$ cat src/rtl/imm_step_ctrl.sv
// Step controller for an immediate-generator demo: a small instruction table whose
// index is advanced by a debounced push-button and/or a periodic auto-advance timer.
module imm_step_ctrl #(
    parameter int DEPTH    = 16,
    parameter int DB_CYC   = 500000,
    parameter int AUTO_CYC = 50000000
) (
    input  logic                     clk,
    input  logic                     rst,
    input  logic                     key_n,
    input  logic                     auto_en,
    input  logic                     wr_en,
    input  logic [$clog2(DEPTH)-1:0] wr_addr,
    input  logic [31:0]              wr_data,
    input  logic [$clog2(DEPTH):0]   len,
    output logic [31:0]              instr,
    output logic [$clog2(DEPTH)-1:0] idx,
    output logic                     step
);

    localparam int AW  = $clog2(DEPTH);
    localparam int DCW = $clog2(DB_CYC + 1);
    localparam int ACW = $clog2(AUTO_CYC + 1);
    localparam logic [DCW-1:0] DB_LAST   = DCW'(DB_CYC - 1);
    localparam logic [ACW-1:0] AUTO_LAST = ACW'(AUTO_CYC - 1);

    typedef enum logic [1:0] {
        IDLE,
        PRESS_WAIT,
        PRESSED,
        RELEASE_WAIT
    } db_state_t;

    logic [31:0]    table_mem [DEPTH];

    logic           sync1_q, sync1_d;
    logic           sync2_q, sync2_d;
    db_state_t      state_q, state_d;
    logic [DCW-1:0] db_cnt_q, db_cnt_d;
    logic [ACW-1:0] auto_cnt_q, auto_cnt_d;
    logic [AW-1:0]  idx_q, idx_d;
    logic [31:0]    instr_q, instr_d;
    logic           step_q, step_d;

    logic           key_low;
    logic           key_evt;
    logic           auto_evt;
    logic           adv;
    logic [AW:0]    idx_inc;

    // Table has no reset so its contents survive rst.
    always_ff @(posedge clk) begin
        if (wr_en) begin
            table_mem[wr_addr] <= wr_data;
        end
    end

    always_comb begin
        sync1_d  = key_n;
        sync2_d  = sync1_q;
        key_low  = ~sync2_q;
        state_d  = state_q;
        db_cnt_d = db_cnt_q;
        key_evt  = 1'b0;
        case (state_q)
            IDLE: begin
                db_cnt_d = '0;
                if (key_low) begin
                    state_d = PRESS_WAIT;
                end
            end
            PRESS_WAIT: begin
                if (!key_low) begin
                    state_d  = IDLE;
                    db_cnt_d = '0;
                end else if (db_cnt_q == DB_LAST) begin
                    state_d  = PRESSED;
                    db_cnt_d = '0;
                    key_evt  = 1'b1;
                end else begin
                    db_cnt_d = db_cnt_q + 1'b1;
                end
            end
            PRESSED: begin
                db_cnt_d = '0;
                if (!key_low) begin
                    state_d = RELEASE_WAIT;
                end
            end
            RELEASE_WAIT: begin
                // A low glitch during release returns to PRESSED silently.
                if (key_low) begin
                    state_d  = PRESSED;
                    db_cnt_d = '0;
                end else if (db_cnt_q == DB_LAST) begin
                    state_d  = IDLE;
                    db_cnt_d = '0;
                end else begin
                    db_cnt_d = db_cnt_q + 1'b1;
                end
            end
            default: begin
                state_d  = IDLE;
                db_cnt_d = '0;
            end
        endcase
    end

    always_comb begin
        auto_evt = auto_en && (auto_cnt_q == AUTO_LAST);
        adv      = (key_evt || auto_evt) && (len != '0);
        idx_inc  = {1'b0, idx_q} + (AW + 1)'(1);

        idx_d = idx_q;
        if (adv) begin
            idx_d = (idx_inc >= len) ? '0 : idx_inc[AW-1:0];
        end else if ({1'b0, idx_q} >= len) begin
            idx_d = '0;
        end

        if (!auto_en || auto_evt || adv) begin
            auto_cnt_d = '0;
        end else begin
            auto_cnt_d = auto_cnt_q + 1'b1;
        end

        step_d  = adv;
        instr_d = table_mem[idx_q];
    end

    always_ff @(posedge clk or posedge rst) begin
        if (rst) begin
            sync1_q    <= 1'b1;
            sync2_q    <= 1'b1;
            state_q    <= IDLE;
            db_cnt_q   <= '0;
            auto_cnt_q <= '0;
            idx_q      <= '0;
            instr_q    <= '0;
            step_q     <= 1'b0;
        end else begin
            sync1_q    <= sync1_d;
            sync2_q    <= sync2_d;
            state_q    <= state_d;
            db_cnt_q   <= db_cnt_d;
            auto_cnt_q <= auto_cnt_d;
            idx_q      <= idx_d;
            instr_q    <= instr_d;
            step_q     <= step_d;
        end
    end

    assign instr = instr_q;
    assign idx   = idx_q;
    assign step  = step_q;

endmodule

$ cat config.mk
export PLATFORM = ihp-sg13g2
export DESIGN_NAME = imm_step_ctrl
export DESIGN_NICKNAME = d
export VERILOG_FILES = /design/src/rtl/imm_step_ctrl.sv
export SDC_FILE = /design/constraint.sdc
export NUM_CORES = 1
export LEC_CHECK = 0
export BUFFER_PORTS_ARGS = -buffer_cell sg13g2_buf_2
export CORE_UTILIZATION = 59
export DETAILED_ROUTE_END_ITERATION = 12
export MAX_ROUTING_LAYER = Metal4
export PLACE_DENSITY = 0.8
export SKIP_CTS_REPAIR_TIMING = 1
export SYNTH_ARGS = -nofsm -noshare
export SYNTH_HDL_FRONTEND = slang
export SYNTH_SLANG_ARGS = --single-unit
export TNS_END_PERCENT = 1
$ cat constraint.sdc
create_clock -name clk -period 2.95 [get_ports clk]
set_input_delay 0.59 -clock clk [delete_from_list [all_inputs] [get_ports clk]]
set_output_delay 0.59 -clock clk [all_outputs]
set_load 0.01 [all_outputs]
$ cat ihp-sg13g2_excerpts/config.mk
# Excerpt of ihp-sg13g2/config.mk
# A value set with ?= is a default, which the design's own settings replace.
export DONT_USE_CELLS += \
sg13g2_lgcp_1 \
sg13g2_sighold \
sg13g2_slgcp_1 \
sg13g2_dfrbp_2
export MIN_ROUTING_LAYER    ?= Metal2
export MAX_ROUTING_LAYER    ?= Metal5
$ cat ihp-sg13g2_excerpts/tech.lef
# Excerpt of ihp-sg13g2/lef/sg13g2_tech.lef
LAYER Metal1
  TYPE ROUTING ;
  DIRECTION HORIZONTAL ;
  PITCH 0.42 ;
  WIDTH 0.16 ;
END Metal1
LAYER Metal2
  TYPE ROUTING ;
  DIRECTION VERTICAL ;
  PITCH 0.48 ;
  WIDTH 0.20 ;
END Metal2
LAYER Metal3
  TYPE ROUTING ;
  DIRECTION HORIZONTAL ;
  PITCH 0.42 ;
  WIDTH 0.20 ;
END Metal3
LAYER Metal4
  TYPE ROUTING ;
  DIRECTION VERTICAL ;
  PITCH 0.48 ;
  WIDTH 0.20 ;
END Metal4
LAYER Metal5
  TYPE ROUTING ;
  DIRECTION HORIZONTAL ;
  PITCH 0.42 ;
  WIDTH 0.20 ;
END Metal5
# Excerpt of ihp-sg13g2/lef/sg13g2_stdcell.lef
SITE CoreSite
  CLASS CORE ;
  SIZE 0.48 BY 3.78 ;
END CoreSite
$ cat ihp-sg13g2_excerpts/setRC.tcl
# Excerpt of ihp-sg13g2/setRC.tcl
# kohm/um and pF/um, for estimates until the routed wires are extracted.
set_layer_rc -layer Metal2 -resistance 2.53519E-03 -capacitance 1.69121E-04
set_layer_rc -layer Metal3 -resistance 1.54329E-03 -capacitance 1.82832E-04
set_layer_rc -layer Metal4 -resistance 6.31424E-04 -capacitance 1.66454E-04
set_layer_rc -layer Metal5 -resistance 6.84051E-04 -capacitance 8.57431E-05
set_wire_rc -signal -resistance 2.07259E-03 -capacitance 1.73072E-04
set_wire_rc -clock -resistance 2.48603E-03 -capacitance 1.44812E-04
$ cat ihp-sg13g2_excerpts/cells.lib
/* Excerpt of the cell library that the flow read, with its values unchanged. It holds, for a
   selection of cell families, the type with the most instances after synthesis of the first run.
   Some cells of the worst setup path after layout of the first run are included. Delay tables are
   given for some arcs of that path. Further tables are examples, with their first few index points
   only. Other cells, attributes and tables are omitted. */
/* ihp-sg13g2/lib/sg13g2_stdcell_typ_1p20V_25C.lib */
library (sg13g2_stdcell_typ_1p20V_25C) {
  delay_model : table_lookup;
  capacitive_load_unit (1,pf);
  leakage_power_unit : "1pW";
  time_unit : "1ns";
  voltage_unit : "1V";
  nom_temperature : 25;
  nom_voltage : 1.2;
  operating_conditions (sg13g2_stdcell_typ_1p20V_25C) {
    process : 1;
    temperature : 25;
    voltage : 1.2;
  }
  power_lut_template (POWER_7x7ds1) {
    variable_1 : input_transition_time;
    variable_2 : total_output_net_capacitance;
  }
  lu_table_template (TIMING_DELAY_7x7ds1) {
    variable_1 : input_net_transition;
    variable_2 : total_output_net_capacitance;
  }
  power_lut_template (passive_POWER_7x1ds1) {
    variable_1 : input_transition_time;
  }
  cell (sg13g2_buf_1) {
    area : 7.2576;
    cell_leakage_power : 110.317;
    pin (X) {
      direction : "output";
      function : "A";
      timing () {
        related_pin : "A";
        timing_sense : positive_unate;
        timing_type : combinational;
        cell_rise (TIMING_DELAY_7x7ds1) {
          index_1 ("0.0186, 0.0966, 0.174, 0.3294, 0.6408, 1.263, 2.5074");
          index_2 ("0.001, 0.0234, 0.039, 0.0648, 0.108, 0.18, 0.3");
          values ( \
            "0.0497009, 0.115315, 0.158891, 0.230819, 0.350969, 0.551218, 0.884669", \
            "0.0829743, 0.149228, 0.192875, 0.26469, 0.385024, 0.585176, 0.91895", \
            "0.103788, 0.170779, 0.214343, 0.286279, 0.406452, 0.606907, 0.940268", \
            "0.132908, 0.202704, 0.246186, 0.317797, 0.437829, 0.63809, 0.971759", \
            "0.172056, 0.249008, 0.292117, 0.363637, 0.483223, 0.683356, 1.01661", \
            "0.224761, 0.315172, 0.358203, 0.429152, 0.5489, 0.747993, 1.08054", \
            "0.295565, 0.406667, 0.45348, 0.525325, 0.64542, 0.845755, 1.1786" \
          );
        }
      }
    }
    pin (A) {
      direction : "input";
      capacitance : 0.00226339;
      rise_capacitance : 0.00229273;
      fall_capacitance : 0.00223405;
    }
  }
  cell (sg13g2_dfrbpq_1) {
    area : 48.9888;
    cell_leakage_power : 510.516;
    pin (Q) {
      direction : "output";
      function : "IQ";
    }
    pin (CLK) {
      direction : "input";
      capacitance : 0.00276968;
      rise_capacitance : 0.00296935;
      fall_capacitance : 0.00253673;
      internal_power () {
        rise_power (passive_POWER_7x1ds1) {
          index_1 ("0.0186, 0.0966");
          values ( \
            "0.0110468, 0.0106605" \
          );
        }
      }
    }
    pin (D) {
      direction : "input";
      capacitance : 0.00141962;
      rise_capacitance : 0.00140953;
      fall_capacitance : 0.00142972;
    }
    pin (RESET_B) {
      direction : "input";
      capacitance : 0.00508666;
      rise_capacitance : 0.00509659;
      fall_capacitance : 0.00507838;
    }
    ff (IQ,IQN) {
      clear : "RESET_B'";
      clocked_on : "CLK";
      next_state : "D";
    }
  }
  cell (sg13g2_mux2_1) {
    area : 18.144;
    cell_leakage_power : 246.339;
    pin (X) {
      direction : "output";
      function : "(!S*A0)+(S*A1)";
      internal_power () {
        related_pin : "S";
        rise_power (POWER_7x7ds1) {
          index_1 ("0.0186, 0.0966");
          index_2 ("0.001, 0.0234");
          values ( \
            "0.00907677, 0.00945737", \
            "0.00898543, 0.00934673" \
          );
        }
      }
    }
    pin (A0) {
      direction : "input";
      capacitance : 0.00278055;
      rise_capacitance : 0.00282301;
      fall_capacitance : 0.00273808;
    }
    pin (A1) {
      direction : "input";
      capacitance : 0.00288461;
      rise_capacitance : 0.0029269;
      fall_capacitance : 0.00284232;
    }
    pin (S) {
      direction : "input";
      capacitance : 0.00505031;
      rise_capacitance : 0.00509659;
      fall_capacitance : 0.00500403;
    }
  }
  cell (sg13g2_nor2_1) {
    area : 7.2576;
    pin (Y) {
      direction : "output";
      function : "!(A+B)";
      timing () {
        related_pin : "A";
        timing_sense : negative_unate;
        timing_type : combinational;
        cell_rise (TIMING_DELAY_7x7ds1) {
          index_1 ("0.0186, 0.0966, 0.174, 0.3294, 0.6408, 1.263, 2.5074");
          index_2 ("0.001, 0.0234, 0.039, 0.0648, 0.108, 0.18, 0.3");
          values ( \
            "0.0419479, 0.172917, 0.262696, 0.410879, 0.65908, 1.07259, 1.76256", \
            "0.0656106, 0.20404, 0.294121, 0.442904, 0.691418, 1.10509, 1.79543", \
            "0.078468, 0.231196, 0.322426, 0.471306, 0.720053, 1.13415, 1.82326", \
            "0.0942048, 0.278964, 0.376611, 0.528871, 0.778382, 1.19248, 1.88214", \
            "0.113173, 0.354733, 0.468592, 0.635964, 0.89528, 1.31255, 2.0027", \
            "0.138483, 0.462657, 0.607311, 0.806095, 1.09842, 1.54006, 2.23976", \
            "0.171975, 0.607649, 0.801928, 1.06065, 1.41535, 1.92632, 2.68189" \
          );
        }
      }
    }
    pin (A) {
      direction : "input";
      capacitance : 0.00304068;
      rise_capacitance : 0.00301218;
      fall_capacitance : 0.00306918;
    }
    pin (B) {
      direction : "input";
      capacitance : 0.00291906;
      rise_capacitance : 0.00299277;
      fall_capacitance : 0.00284534;
    }
  }
}
Cells and area after synthesis of the first run, for the excerpt's cell types --
Cells by type:
- dfrbpq_1 | number 598, area 29295.3 sq um
- mux2_1 | number 513, area 9307.9 sq um
- buf_1 | number 133, area 965.3 sq um
- nor2_1 | number 69, area 500.8 sq um
- types not in the excerpt (27) | number 432, area 8930.5 sq um
- all cells | number 1745, area 48999.7 sq um

Slew, load and delay along the final worst setup path of the first run --
With extracted wires. A load is pins plus wire; the timer also models wire resistance, so a delay can differ from the table's value at that load.
Start of the path: path type input -> register, arrival at the input port 0.5900 ns
Arcs:
- buf_2 | arc A->X, edge in and out rise->rise, wire delay to the input 0.0000 ns, slew at the input 0.0001 ns, fanout 4, output load 0.0298 pF, cell delay 0.0905 ns, output arrival 0.6805 ns
- nand3_1 | arc C->Y, edge in and out rise->fall, wire delay to the input 0.0010 ns, slew at the input 0.0694 ns, fanout 4, output load 0.0175 pF, cell delay 0.1759 ns, output arrival 0.8574 ns
- nor2_1 | arc A->Y, edge in and out fall->rise, wire delay to the input 0.0003 ns, slew at the input 0.1638 ns, fanout 8, output load 0.0996 pF, cell delay 0.6654 ns, output arrival 1.5231 ns
- buf_1 | arc A->X, edge in and out rise->rise, wire delay to the input 0.0012 ns, slew at the input 0.8177 ns, fanout 6, output load 0.0546 pF, cell delay 0.3529 ns, output arrival 1.8772 ns
- mux2_1 | arc S->X, edge in and out rise->fall, wire delay to the input 0.0014 ns, slew at the input 0.2295 ns, fanout 1, output load 0.0061 pF, cell delay 0.2191 ns, output arrival 2.0977 ns
End of the path: arrival 2.0978 ns, data required time 3.1448 ns, slack 1.0470 ns

==> metrics.cfg, run 1 <==
[run_status]
status=complete, but fails checks
violations=max-fanout violations

[grt]
metal2_usage_pct=26.2
use_metal3_pct=16.5
grt_use_total_pct=14.5
grt-ovfl-total=0
antenna_found_initial=0
grt_use_metal4_pct=0.102
busiest_layer=Metal2
grt_first_pass_wirelength_um=129000
first_global_vias=16700
grt_max_degree=17

[synthesis]
synth_common_cells=dfrbpq_1, mux2_1, mux4_1
yosysWarnings=1
synth.most_common_cell=dfrbpq_1
syn-cell-area_sq_um=49000
yosysTopAreaCell=dfrbpq_1
synth_ff_type=dfrbpq_1
yosys-top-cells-area=dfrbpq_1, mux2_1, mux4_1
ys_types=31
avgSynthCellArea_sq_um=28.1
ys_ff_latch=598
synth_top_cell_area_share_pct=59.8
ys_seq_area_share_pct=59.8
netlist_instances=1745

[route]
wl_metal2_um=46400
drtAntennaViolNets=0
wl_metal4_um=1260
num_vias=15200
drt-total-wl_um=84400
drt_pass1_iterations=4
drc=0
avgRoutedWirePerCell_um=34.4
wl_metal3_um=36700
initialDrtViolationCount=558
viasPerCell=6.20

[timing]
rsz0062_at_grt=no
fmax_ghz=0.525
fin_setup_tns_ns=0
slew_viol_final=0
maxSlewHeadroom_pct=67.4
drv_fanout=1
hold_viol_final=0
fin_skew_ns=0.00517
post-route-period-util_pct=64.5
setup_viol=0
fin_crit_ns=1.90
worstMarginPinSlew_ns=0.818

[cts]
path_clk_slew_ns=0.02
clk_latency_ns=0.32
max-clock-path-buffers=3
root_buffer=buf_16
cts_tree=built
cts_buffers=92
htreeDepth=4
cts.sinks=598

[run]
drv_cap=0

[worst_setup_path]
r2r_end=auto_cnt_q[3]$_DFF_PP0_
end_kind=flop
reg2reg_slack_ns=1.23
worstReg2RegStart=auto_cnt_q[13]$_DFF_PP0_
reg2reg_depth=7
critPathSlowestCell=nor2_1
cp_slowest_stage_delay_ns=0.67
cp-start-kind=input port
worstSetupPathType=input port to flop
cp_data_required_time_ns=3.14
cp-startpoint=wr_addr[1]
crit_chain=buf_2 > nand3_1 > nor2_1 > buf_1 > mux2_1
crit_arrival_ns=2.10
path_max_fanout=8
crit_end=table_mem[7][24]$_DFFE_PP_

[die]
dieArea_sq_um=104000
initial_core_util_pct=60.1
die_w_um=323
taps=0
core_area_sq_um=81500
ios=83
die_h_um=323
fp-row-count=75

[placement]
postPlaceCellArea_sq_um=53500
dp_hpwl_um=61400
dp_cells=2355
gp_congestion=0.571
portBuffers=82

[pwr]
ir_worst_vdd_uv=4000
leakagePower_nw=1940
internal-power_mw=19.5
power_frac_seq_pct=59.4
p_total_mw=23.3
swShare_pct=16.4
powerDensity_nw_per_um2=403
p_switching_mw=3.83
pwr-share-comb_pct=10.0
clkPwrFrac_pct=30.6

[cells_and_area]
fin_area_sq_um=57900
diodes=0
drive_above_1_share_pct=9.13
nNetsFinal=2495
syn_to_final_growth_pct=18.1
fill_cells=3159
finalNonFillerCells=2453

[worst_hold_path]
holdCritPathClass=flop to flop

[cell type report]
| cell class | instances | area, sq um | share of cell area, % |
|---|---|---|---|
| inverter | 18 | 98.0 | 0.169 |
| clock inverter | 1 | 7.26 | 0.0125 |
| timing repair buffer | 308 | 2490 | 4.29 |
| tie | 512 | 3720 | 6.42 |
| sequential | 598 | 29300 | 50.6 |
| clock buffer | 97 | 4400 | 7.60 |
| multi-input combinational | 919 | 17900 | 30.9 |
[placed cells by master (no fill, tap or decap), types with 3 or more instances in the layout]
master and instances:
dfrbpq_1 598, mux2_1 513, tiehi 512, buf_1 187, mux4_1 160, buf_2 117
buf_16 97, nor2_1 69, xnor2_1 26, nand2_1 24, xor2_1 20, inv_1 18
nand3_1 14, o21ai_1 11, nor3_1 11, nand4_1 11, and2_1 9, and3_1 8
nand2b_1 8, nor2b_1 8, nor4_1 5, and4_1 5, a21oi_1 3, or3_1 3
buf_4 3
[worst min path at each step]
stage,start,endpoint,depth (start not counted)
final,sync1_q$_DFF_PP1_,sync2_q$_DFF_PP1_,0
after global routing,sync1_q$_DFF_PP1_,sync2_q$_DFF_PP1_,0
after CTS,sync1_q$_DFF_PP1_,sync2_q$_DFF_PP1_,0
after detailed placement,sync1_q$_DFF_PP1_,sync2_q$_DFF_PP1_,0
after global placement,sync1_q$_DFF_PP1_,sync2_q$_DFF_PP1_,0
after floorplan,sync1_q$_DFF_PP1_,sync2_q$_DFF_PP1_,0
[registers in the layout, summed over array words and instances (netlist names)]
signal / count
auto_cnt_q: 26
sync1_q: 1
step: 1
instr: 32
state_q: 2
sync2_q: 1
idx: 4
db_cnt_q: 19
table_mem: 512
[metal layers]
metal,part of all wire [%],vias up
Metal3,44,153
Metal1,-,7839
Metal2,55,7211
Metal5,0,-
Metal4,1.5,0
[worst max-delay path, delay by kind of cell]
kind / cells / cell delay, ns
buffers and inverters: 2 / 0.44
muxes: 1 / 0.22
and+or+nand+nor: 2 / 0.85
[power groups by stage]
stage / registers (mW) / logic, mW / clock network (mW)
2_1_floorplan: 13.7 / 1.77 / 0
3_3_place_gp: 13.9 / 2.25 / 0
3_5_place_dp: 13.9 / 2.29 / 0
4_1_cts: 13.9 / 2.33 / 7.17
5_1_grt: 14.0 / 2.51 / 7.46
6_report: 13.9 / 2.32 / 7.14
[per-stage QoR]
stage	hold WS (ns)	setup WS (ns)	util, %
2_1_floorplan	0.184	0.664	-
5_1_grt	0.200	0.953	71.0
3_5_place_dp	0.190	0.680	65.6
6_report	0.198	1.05	71.0
3_3_place_gp	0.188	0.670	65.6
4_1_cts	0.199	1.03	71.0
[kinds of logic after synthesis]
group | Yosys count | synth area share, %
AO/OA/AOI/OAI | 16 | 0.318
XOR/XNOR | 46 | 1.36
buffers and inverters | 227 | 3.72
flip-flops | 598 | 59.8
multiplexers | 673 | 31.4
other | 1 | 0.0148
AND/OR/NAND/NOR | 184 | 3.36
(Power assumes the default switching activity.)
==> run 2: changes to the inputs <==
--- a/config.mk
+++ b/config.mk
@@ -6,10 +6,10 @@
 export NUM_CORES = 1
 export LEC_CHECK = 0
 export BUFFER_PORTS_ARGS = -buffer_cell sg13g2_buf_2
-export CORE_UTILIZATION = 59
+export CORE_UTILIZATION = 55
 export DETAILED_ROUTE_END_ITERATION = 12
 export MAX_ROUTING_LAYER = Metal4
-export PLACE_DENSITY = 0.8
+export PLACE_DENSITY = 0.78
 export SKIP_CTS_REPAIR_TIMING = 1
 export SYNTH_ARGS = -nofsm -noshare
 export SYNTH_HDL_FRONTEND = slang
==> constraint.sdc (replaced) <==
create_clock -name clk -period 1.7 [get_ports clk]
set_input_delay 0.34 -clock clk [delete_from_list [all_inputs] [get_ports clk]]
set_output_delay 0.34 -clock clk [all_outputs]
set_load 0.01 [all_outputs]
==> metrics.cfg, run 2 (synthesis results as in run 1) <==
[run_status]
status=complete, but fails checks
violations=max-fanout violations

[grt]
antenna_found_initial=0  ; unchanged
grt_max_degree=17  ; unchanged
grt_use_total_pct=13.5  ; -0.94 points
grt-ovfl-total=0  ; unchanged
grt_first_pass_wirelength_um=128000  ; -0.60%
first_global_vias=16900  ; +1.6%

[die]
fp-row-count=78  ; +4.0%
taps=0  ; unchanged
dieArea_sq_um=111000  ; +6.5%
initial_core_util_pct=55.8  ; -4.4 points
die_w_um=333  ; +3.2%
ios=83  ; unchanged
core_area_sq_um=87900  ; +7.8%
die_h_um=333  ; +3.2%

[timing]
worstMarginPinSlew_ns=0.392  ; -0.426 ns
fin_ws_ns=0.117  ; -0.930 ns
fin_crit_ns=1.58
slew_viol_final=0  ; unchanged
drv_fanout=1  ; unchanged
fin_setup_tns_ns=0  ; unchanged
hold_viol_final=0  ; unchanged
fmax_ghz=0.632
rsz0062_at_grt=no
maxSlewHeadroom_pct=84.4  ; +17 points
fin_skew_ns=0.00666  ; +0.00149 ns
post-route-period-util_pct=93.1
setup_viol=0  ; unchanged

[worst_setup_path]
worstReg2RegStart=auto_cnt_q[13]$_DFF_PP0_
cp-startpoint=auto_cnt_q[13]$_DFF_PP0_
reg2reg_slack_ns=0.12  ; -1.11 ns
crit_arrival_ns=1.77  ; -0.33 ns
worstSetupPathType=flop to flop
r2r_end=idx[2]$_DFFE_PP0P_
cp-start-kind=flop
reg2reg_depth=6  ; -1
path_max_fanout=4  ; -4
crit_end=idx[2]$_DFFE_PP0P_
cp_data_required_time_ns=1.89  ; -1.25 ns
end_kind=flop

[cells_and_area]
final_core_util_pct=66.9  ; -4.1 points
largest_reg_flops=512  ; unchanged
drive_above_1_share_pct=12.1  ; +3.0 points
final_cell_mix=dfrbpq_1, mux2_1, tiehi
final_common_cell=dfrbpq_1
regMostFlops=table_mem
syn_to_final_growth_pct=19.9
nNetsFinal=2522  ; +1.1%
diodes=0  ; unchanged

[worst_hold_path]
holdCritPathClass=input port to flop
whs_path_depth=2  ; +2
holdCritStartpoint=key_n

[route]
drc=0  ; unchanged
drt_pass1_iterations=4  ; unchanged
initialDrtViolationCount=735  ; +32%
num_vias=15300  ; +0.82%
viasPerCell=6.18  ; -0.28%
drt-total-wl_um=83800  ; -0.74%
avgRoutedWirePerCell_um=33.8  ; -1.8%
drtAntennaViolNets=0  ; unchanged

[cts]
htreeDepth=4  ; unchanged
max-clock-path-buffers=3  ; unchanged
path_clk_slew_ns=0.02  ; about the same
cts.sinks=598  ; unchanged
clk_latency_ns=0.33  ; about the same
root_buffer=buf_16
cts_buffers=92  ; unchanged
cts_tree=built

[placement]
dp_hpwl_um=61100  ; -0.50%
gp_congestion=0.573  ; +0.51%
portBuffers=82  ; unchanged
pre_cts_slack_ns=0.119  ; -0.561 ns

[pwr]
powerDensity_nw_per_um2=690  ; +71%
p_total_mw=40.6  ; +74%
leakagePower_nw=2310  ; +19%
ir_worst_vdd_uv=12300  ; +210%

[run]
drv_cap=0  ; unchanged

## run 2: cell count changes in the layout (fill, tap and decap cells not counted)
cell	delta
buf_1	-48
buf_8	+30
buf_2	+23
buf_4	+22
inv_1	-1
inv_2	+1
## run 2: cell type report
| cell class | count | area, sq um |
|---|---|---|
| Tie cell | 512 | 3720 |
| Inverter | 18 | 99.8 |
| Timing Repair Buffer | 335 | 3370 |
| Fill cell | 3585 | 29100 |
| Clock buffer | 97 | 4400 |
| Multi-Input combinational cell | 919 | 17900 |
| Sequential cell | 598 | 29300 |
| Clock inverter | 1 | 7.26 |
## run 2: worst min-delay path by stage
stage	endpoint	slack [ns]
detailed placement	sync2_q$_DFF_PP1_	0.18
global placement	sync2_q$_DFF_PP1_	0.19
floorplan	sync2_q$_DFF_PP1_	0.18
CTS	sync1_q$_DFF_PP1_	0.07
finish	sync1_q$_DFF_PP1_	0.12
global route	sync1_q$_DFF_PP1_	0.07
## run 2: report_power, final
part | switching [mW] | internal [mW] | total [mW]
Combinational | 1.43 | 2.63 | 4.06
Sequential | 1.06 | 23.0 | 24.1
Clock | 4.16 | 8.28 | 12.4
## run 2: routing by layer
metal,GRT usage [%],vias up,wire [um]
Metal5,-,-,0
Metal4,0.126,0,962
Metal1,-,7909,-
Metal3,15.5,172,36700
Metal2,24.5,7247,46100
## run 2: critical path, cell delays in order, from the launching register on
cell and delay, ns:
dfrbpq_1 0.20, nand4_1 0.27, nor4_2 0.17, nand4_1 0.25, a221oi_1 0.37, nand2_1 0.11, o21ai_1 0.06
## run 2: metrics by stage
stage	std cells	area, sq um	hold slack (ns)
finish	2480	58800	0.124
global route	2480	58800	0.0709
CTS	2480	58800	0.0715
detailed placement	2382	54400	0.184
global placement	2382	54400	0.186
floorplan	2256	52700	0.184
==> run 3: changes to the inputs <==
--- a/config.mk
+++ b/config.mk
@@ -6,10 +6,11 @@
 export NUM_CORES = 1
 export LEC_CHECK = 0
 export BUFFER_PORTS_ARGS = -buffer_cell sg13g2_buf_2
+export CORE_MARGIN = 25
 export CORE_UTILIZATION = 55
 export DETAILED_ROUTE_END_ITERATION = 12
 export MAX_ROUTING_LAYER = Metal4
-export PLACE_DENSITY = 0.78
+export PLACE_DENSITY = 0.82
 export SKIP_CTS_REPAIR_TIMING = 1
 export SYNTH_ARGS = -nofsm -noshare
 export SYNTH_HDL_FRONTEND = slang
==> metrics.cfg, run 3 (synthesis results as in run 1) <==
[pwr]
p_total_mw=40.6  ; about the same
ir_worst_vdd_uv=17900  ; +46%
powerDensity_nw_per_um2=693  ; +0.32%
leakagePower_nw=2310  ; about the same

[timing]
fin_crit_ns=1.55  ; -0.0324 ns
drv_fanout=1  ; unchanged
post-route-period-util_pct=91.2  ; -1.9 points
rsz0062_at_grt=no
worstMarginPinSlew_ns=0.381  ; -0.0102 ns
maxSlewHeadroom_pct=84.8  ; +0.41 points
setup_viol=0  ; unchanged
fin_skew_ns=0.0133  ; +0.00666 ns
fin_setup_tns_ns=0  ; unchanged
hold_viol_final=0  ; unchanged
slew_viol_final=0  ; unchanged
fmax_ghz=0.645  ; +2.1%

[run_status]
status=complete, but fails checks
violations=max-fanout violations

[cells_and_area]
regArea_sq_um=29300  ; unchanged
regMostFlops=table_mem
finalNonFillerCells=2478  ; -0.081%
drive_above_1_share_pct=12.1  ; +0.050 points
fill_cells=3568  ; -0.47%
final_cell_mix=dfrbpq_1, mux2_1, tiehi
final_common_cell=dfrbpq_1
multi_input_comb_area_sq_um=17900  ; unchanged
nNetsFinal=2520  ; -0.079%
diodes=0  ; unchanged
syn_to_final_growth_pct=19.6
largest_reg_flops=512  ; unchanged
final_core_util_pct=66.8  ; -0.070 points

[die]
ios=83  ; unchanged
fp-row-count=78  ; unchanged
core_area_sq_um=87700  ; -0.16%
die_w_um=348  ; +4.5%
taps=0  ; unchanged
die_h_um=348  ; +4.5%
dieArea_sq_um=121000  ; +9.2%
initial_core_util_pct=55.8  ; +0.090 points

[worst_setup_path]
crit_chain=and4_1 > nand4_1 > nor4_2 > nand4_1 > xor2_1 > nor2_2
end_kind=flop
crit_path_frequent_cell=nand4_1
worstSetupPathType=flop to flop
reg2reg_slack_ns=0.15  ; +0.03 ns
crit_arrival_ns=1.77  ; about the same
cp_data_required_time_ns=1.92  ; +0.03 ns
worstReg2RegStart=db_cnt_q[0]$_DFF_PP0_
cp_slowest_stage_delay_ns=0.31  ; -0.06 ns
critPathSlowestCell=nor4_2
path_max_fanout=5  ; +1
r2r_end=db_cnt_q[18]$_DFF_PP0_
cp-start-kind=flop
reg2reg_depth=6  ; unchanged

[route]
num_vias=15300  ; +0.033%
wl_metal3_um=36100  ; -1.6%
drt-total-wl_um=84700  ; +1.1%
initialDrtViolationCount=760  ; +3.4%
viasPerCell=6.19  ; +0.11%
drt_pass1_iterations=5  ; +1
drtAntennaViolNets=0  ; unchanged
wl_metal4_um=1250  ; +30%
top_layer=Metal4
drc=0  ; unchanged
wl_metal2_um=47300  ; +2.7%
avgRoutedWirePerCell_um=34.2  ; +1.2%

[grt]
grt-ovfl-total=0  ; unchanged
grt_first_pass_wirelength_um=130000  ; +1.5%
antenna_found_initial=0  ; unchanged
grt_use_total_pct=12.6  ; -0.96 points
first_global_vias=17100  ; +0.79%
grt_max_degree=17  ; unchanged

[placement]
dp_hpwl_um=62100  ; +1.6%
portBuffers=82  ; unchanged
dp_cells=2380  ; -0.084%
gp_congestion=0.600  ; +4.7%

[cts]
max-clock-path-buffers=3  ; unchanged
clk_latency_ns=0.34  ; about the same
htreeDepth=4  ; unchanged
cts_buffers=92  ; unchanged
cts.sinks=598  ; unchanged
path_clk_slew_ns=0.02  ; about the same
cts_tree=built
root_buffer=buf_16

[worst_hold_path]
whs_path_depth=2  ; unchanged
holdCritStartpoint=key_n
worstHoldEndpoint=sync1_q$_DFF_PP1_
holdCritPathClass=input port to flop

[run]
drv_cap=0  ; unchanged

## run 3: changes by cell type in the layout (fill, tap and decap cells not counted), sizes merged
cell  previous run  this run
buf            432       430
## run 3: how the worst max path moves through the flow
| stage | cells past startpoint | slack [ns] | end | startpoint |
|---|---|---|---|---|
| finish | 6 | 0.15 | db_cnt_q[18]$_DFF_PP0_ | db_cnt_q[0]$_DFF_PP0_ |
| global route | 6 | 0.03 | db_cnt_q[18]$_DFF_PP0_ | db_cnt_q[0]$_DFF_PP0_ |
| CTS | 6 | 0.17 | db_cnt_q[18]$_DFF_PP0_ | db_cnt_q[0]$_DFF_PP0_ |
| detailed placement | 7 | 0.17 | table_mem[0][29]$_DFFE_PP_ | wr_en |
| global placement | 7 | 0.18 | table_mem[0][27]$_DFFE_PP_ | wr_en |
| floorplan | 5 | 0.36 | instr[22]$_DFF_PP0_ | idx[0]$_DFFE_PP0P_ |
## run 3: critical path, delay by kind of cell (launching register included)
family | cells | cell delay, ns
xor gates and xnor gates | 1 | 0.14
DFF | 1 | 0.23
and+or+nand+nor | 5 | 1.06
## run 3: final cells by class
cell class                 instances  share of cell area, %
inverter                          18                  0.170
clock inverter                     1                 0.0124
timing repair buffer             333                   5.49
multi-input combinational        919                   30.5
clock buffer                      97                   7.51
tie                              512                   6.34
sequential                       598                   50.0
## run 3: power by group
| part | switching [mW] | internal [mW] | total (mW) |
|---|---|---|---|
| logic | 1.48 | 2.62 | 4.10 |
| clock network | 4.13 | 8.28 | 12.4 |
| registers | 1.07 | 23.0 | 24.1 |
| total | 6.68 | 33.9 | 40.6 |
## run 3: per-stage QoR
stage,cell area [sq um],setup WS [ns],hold slack [ns]
2_1_floorplan,52700,0.365,0.184
3_3_place_gp,54200,0.179,0.186
3_5_place_dp,54200,0.166,0.186
4_1_cts,58600,0.171,0.0649
5_1_grt,58600,0.0328,0.0764
6_report,58600,0.149,0.124
## run 3: routing by layer
layer	track usage (%)	vias up
Metal5	-	-
Metal4	0.170	0
Metal3	14.2	180
Metal2	23.0	7248
Metal1	-	7905
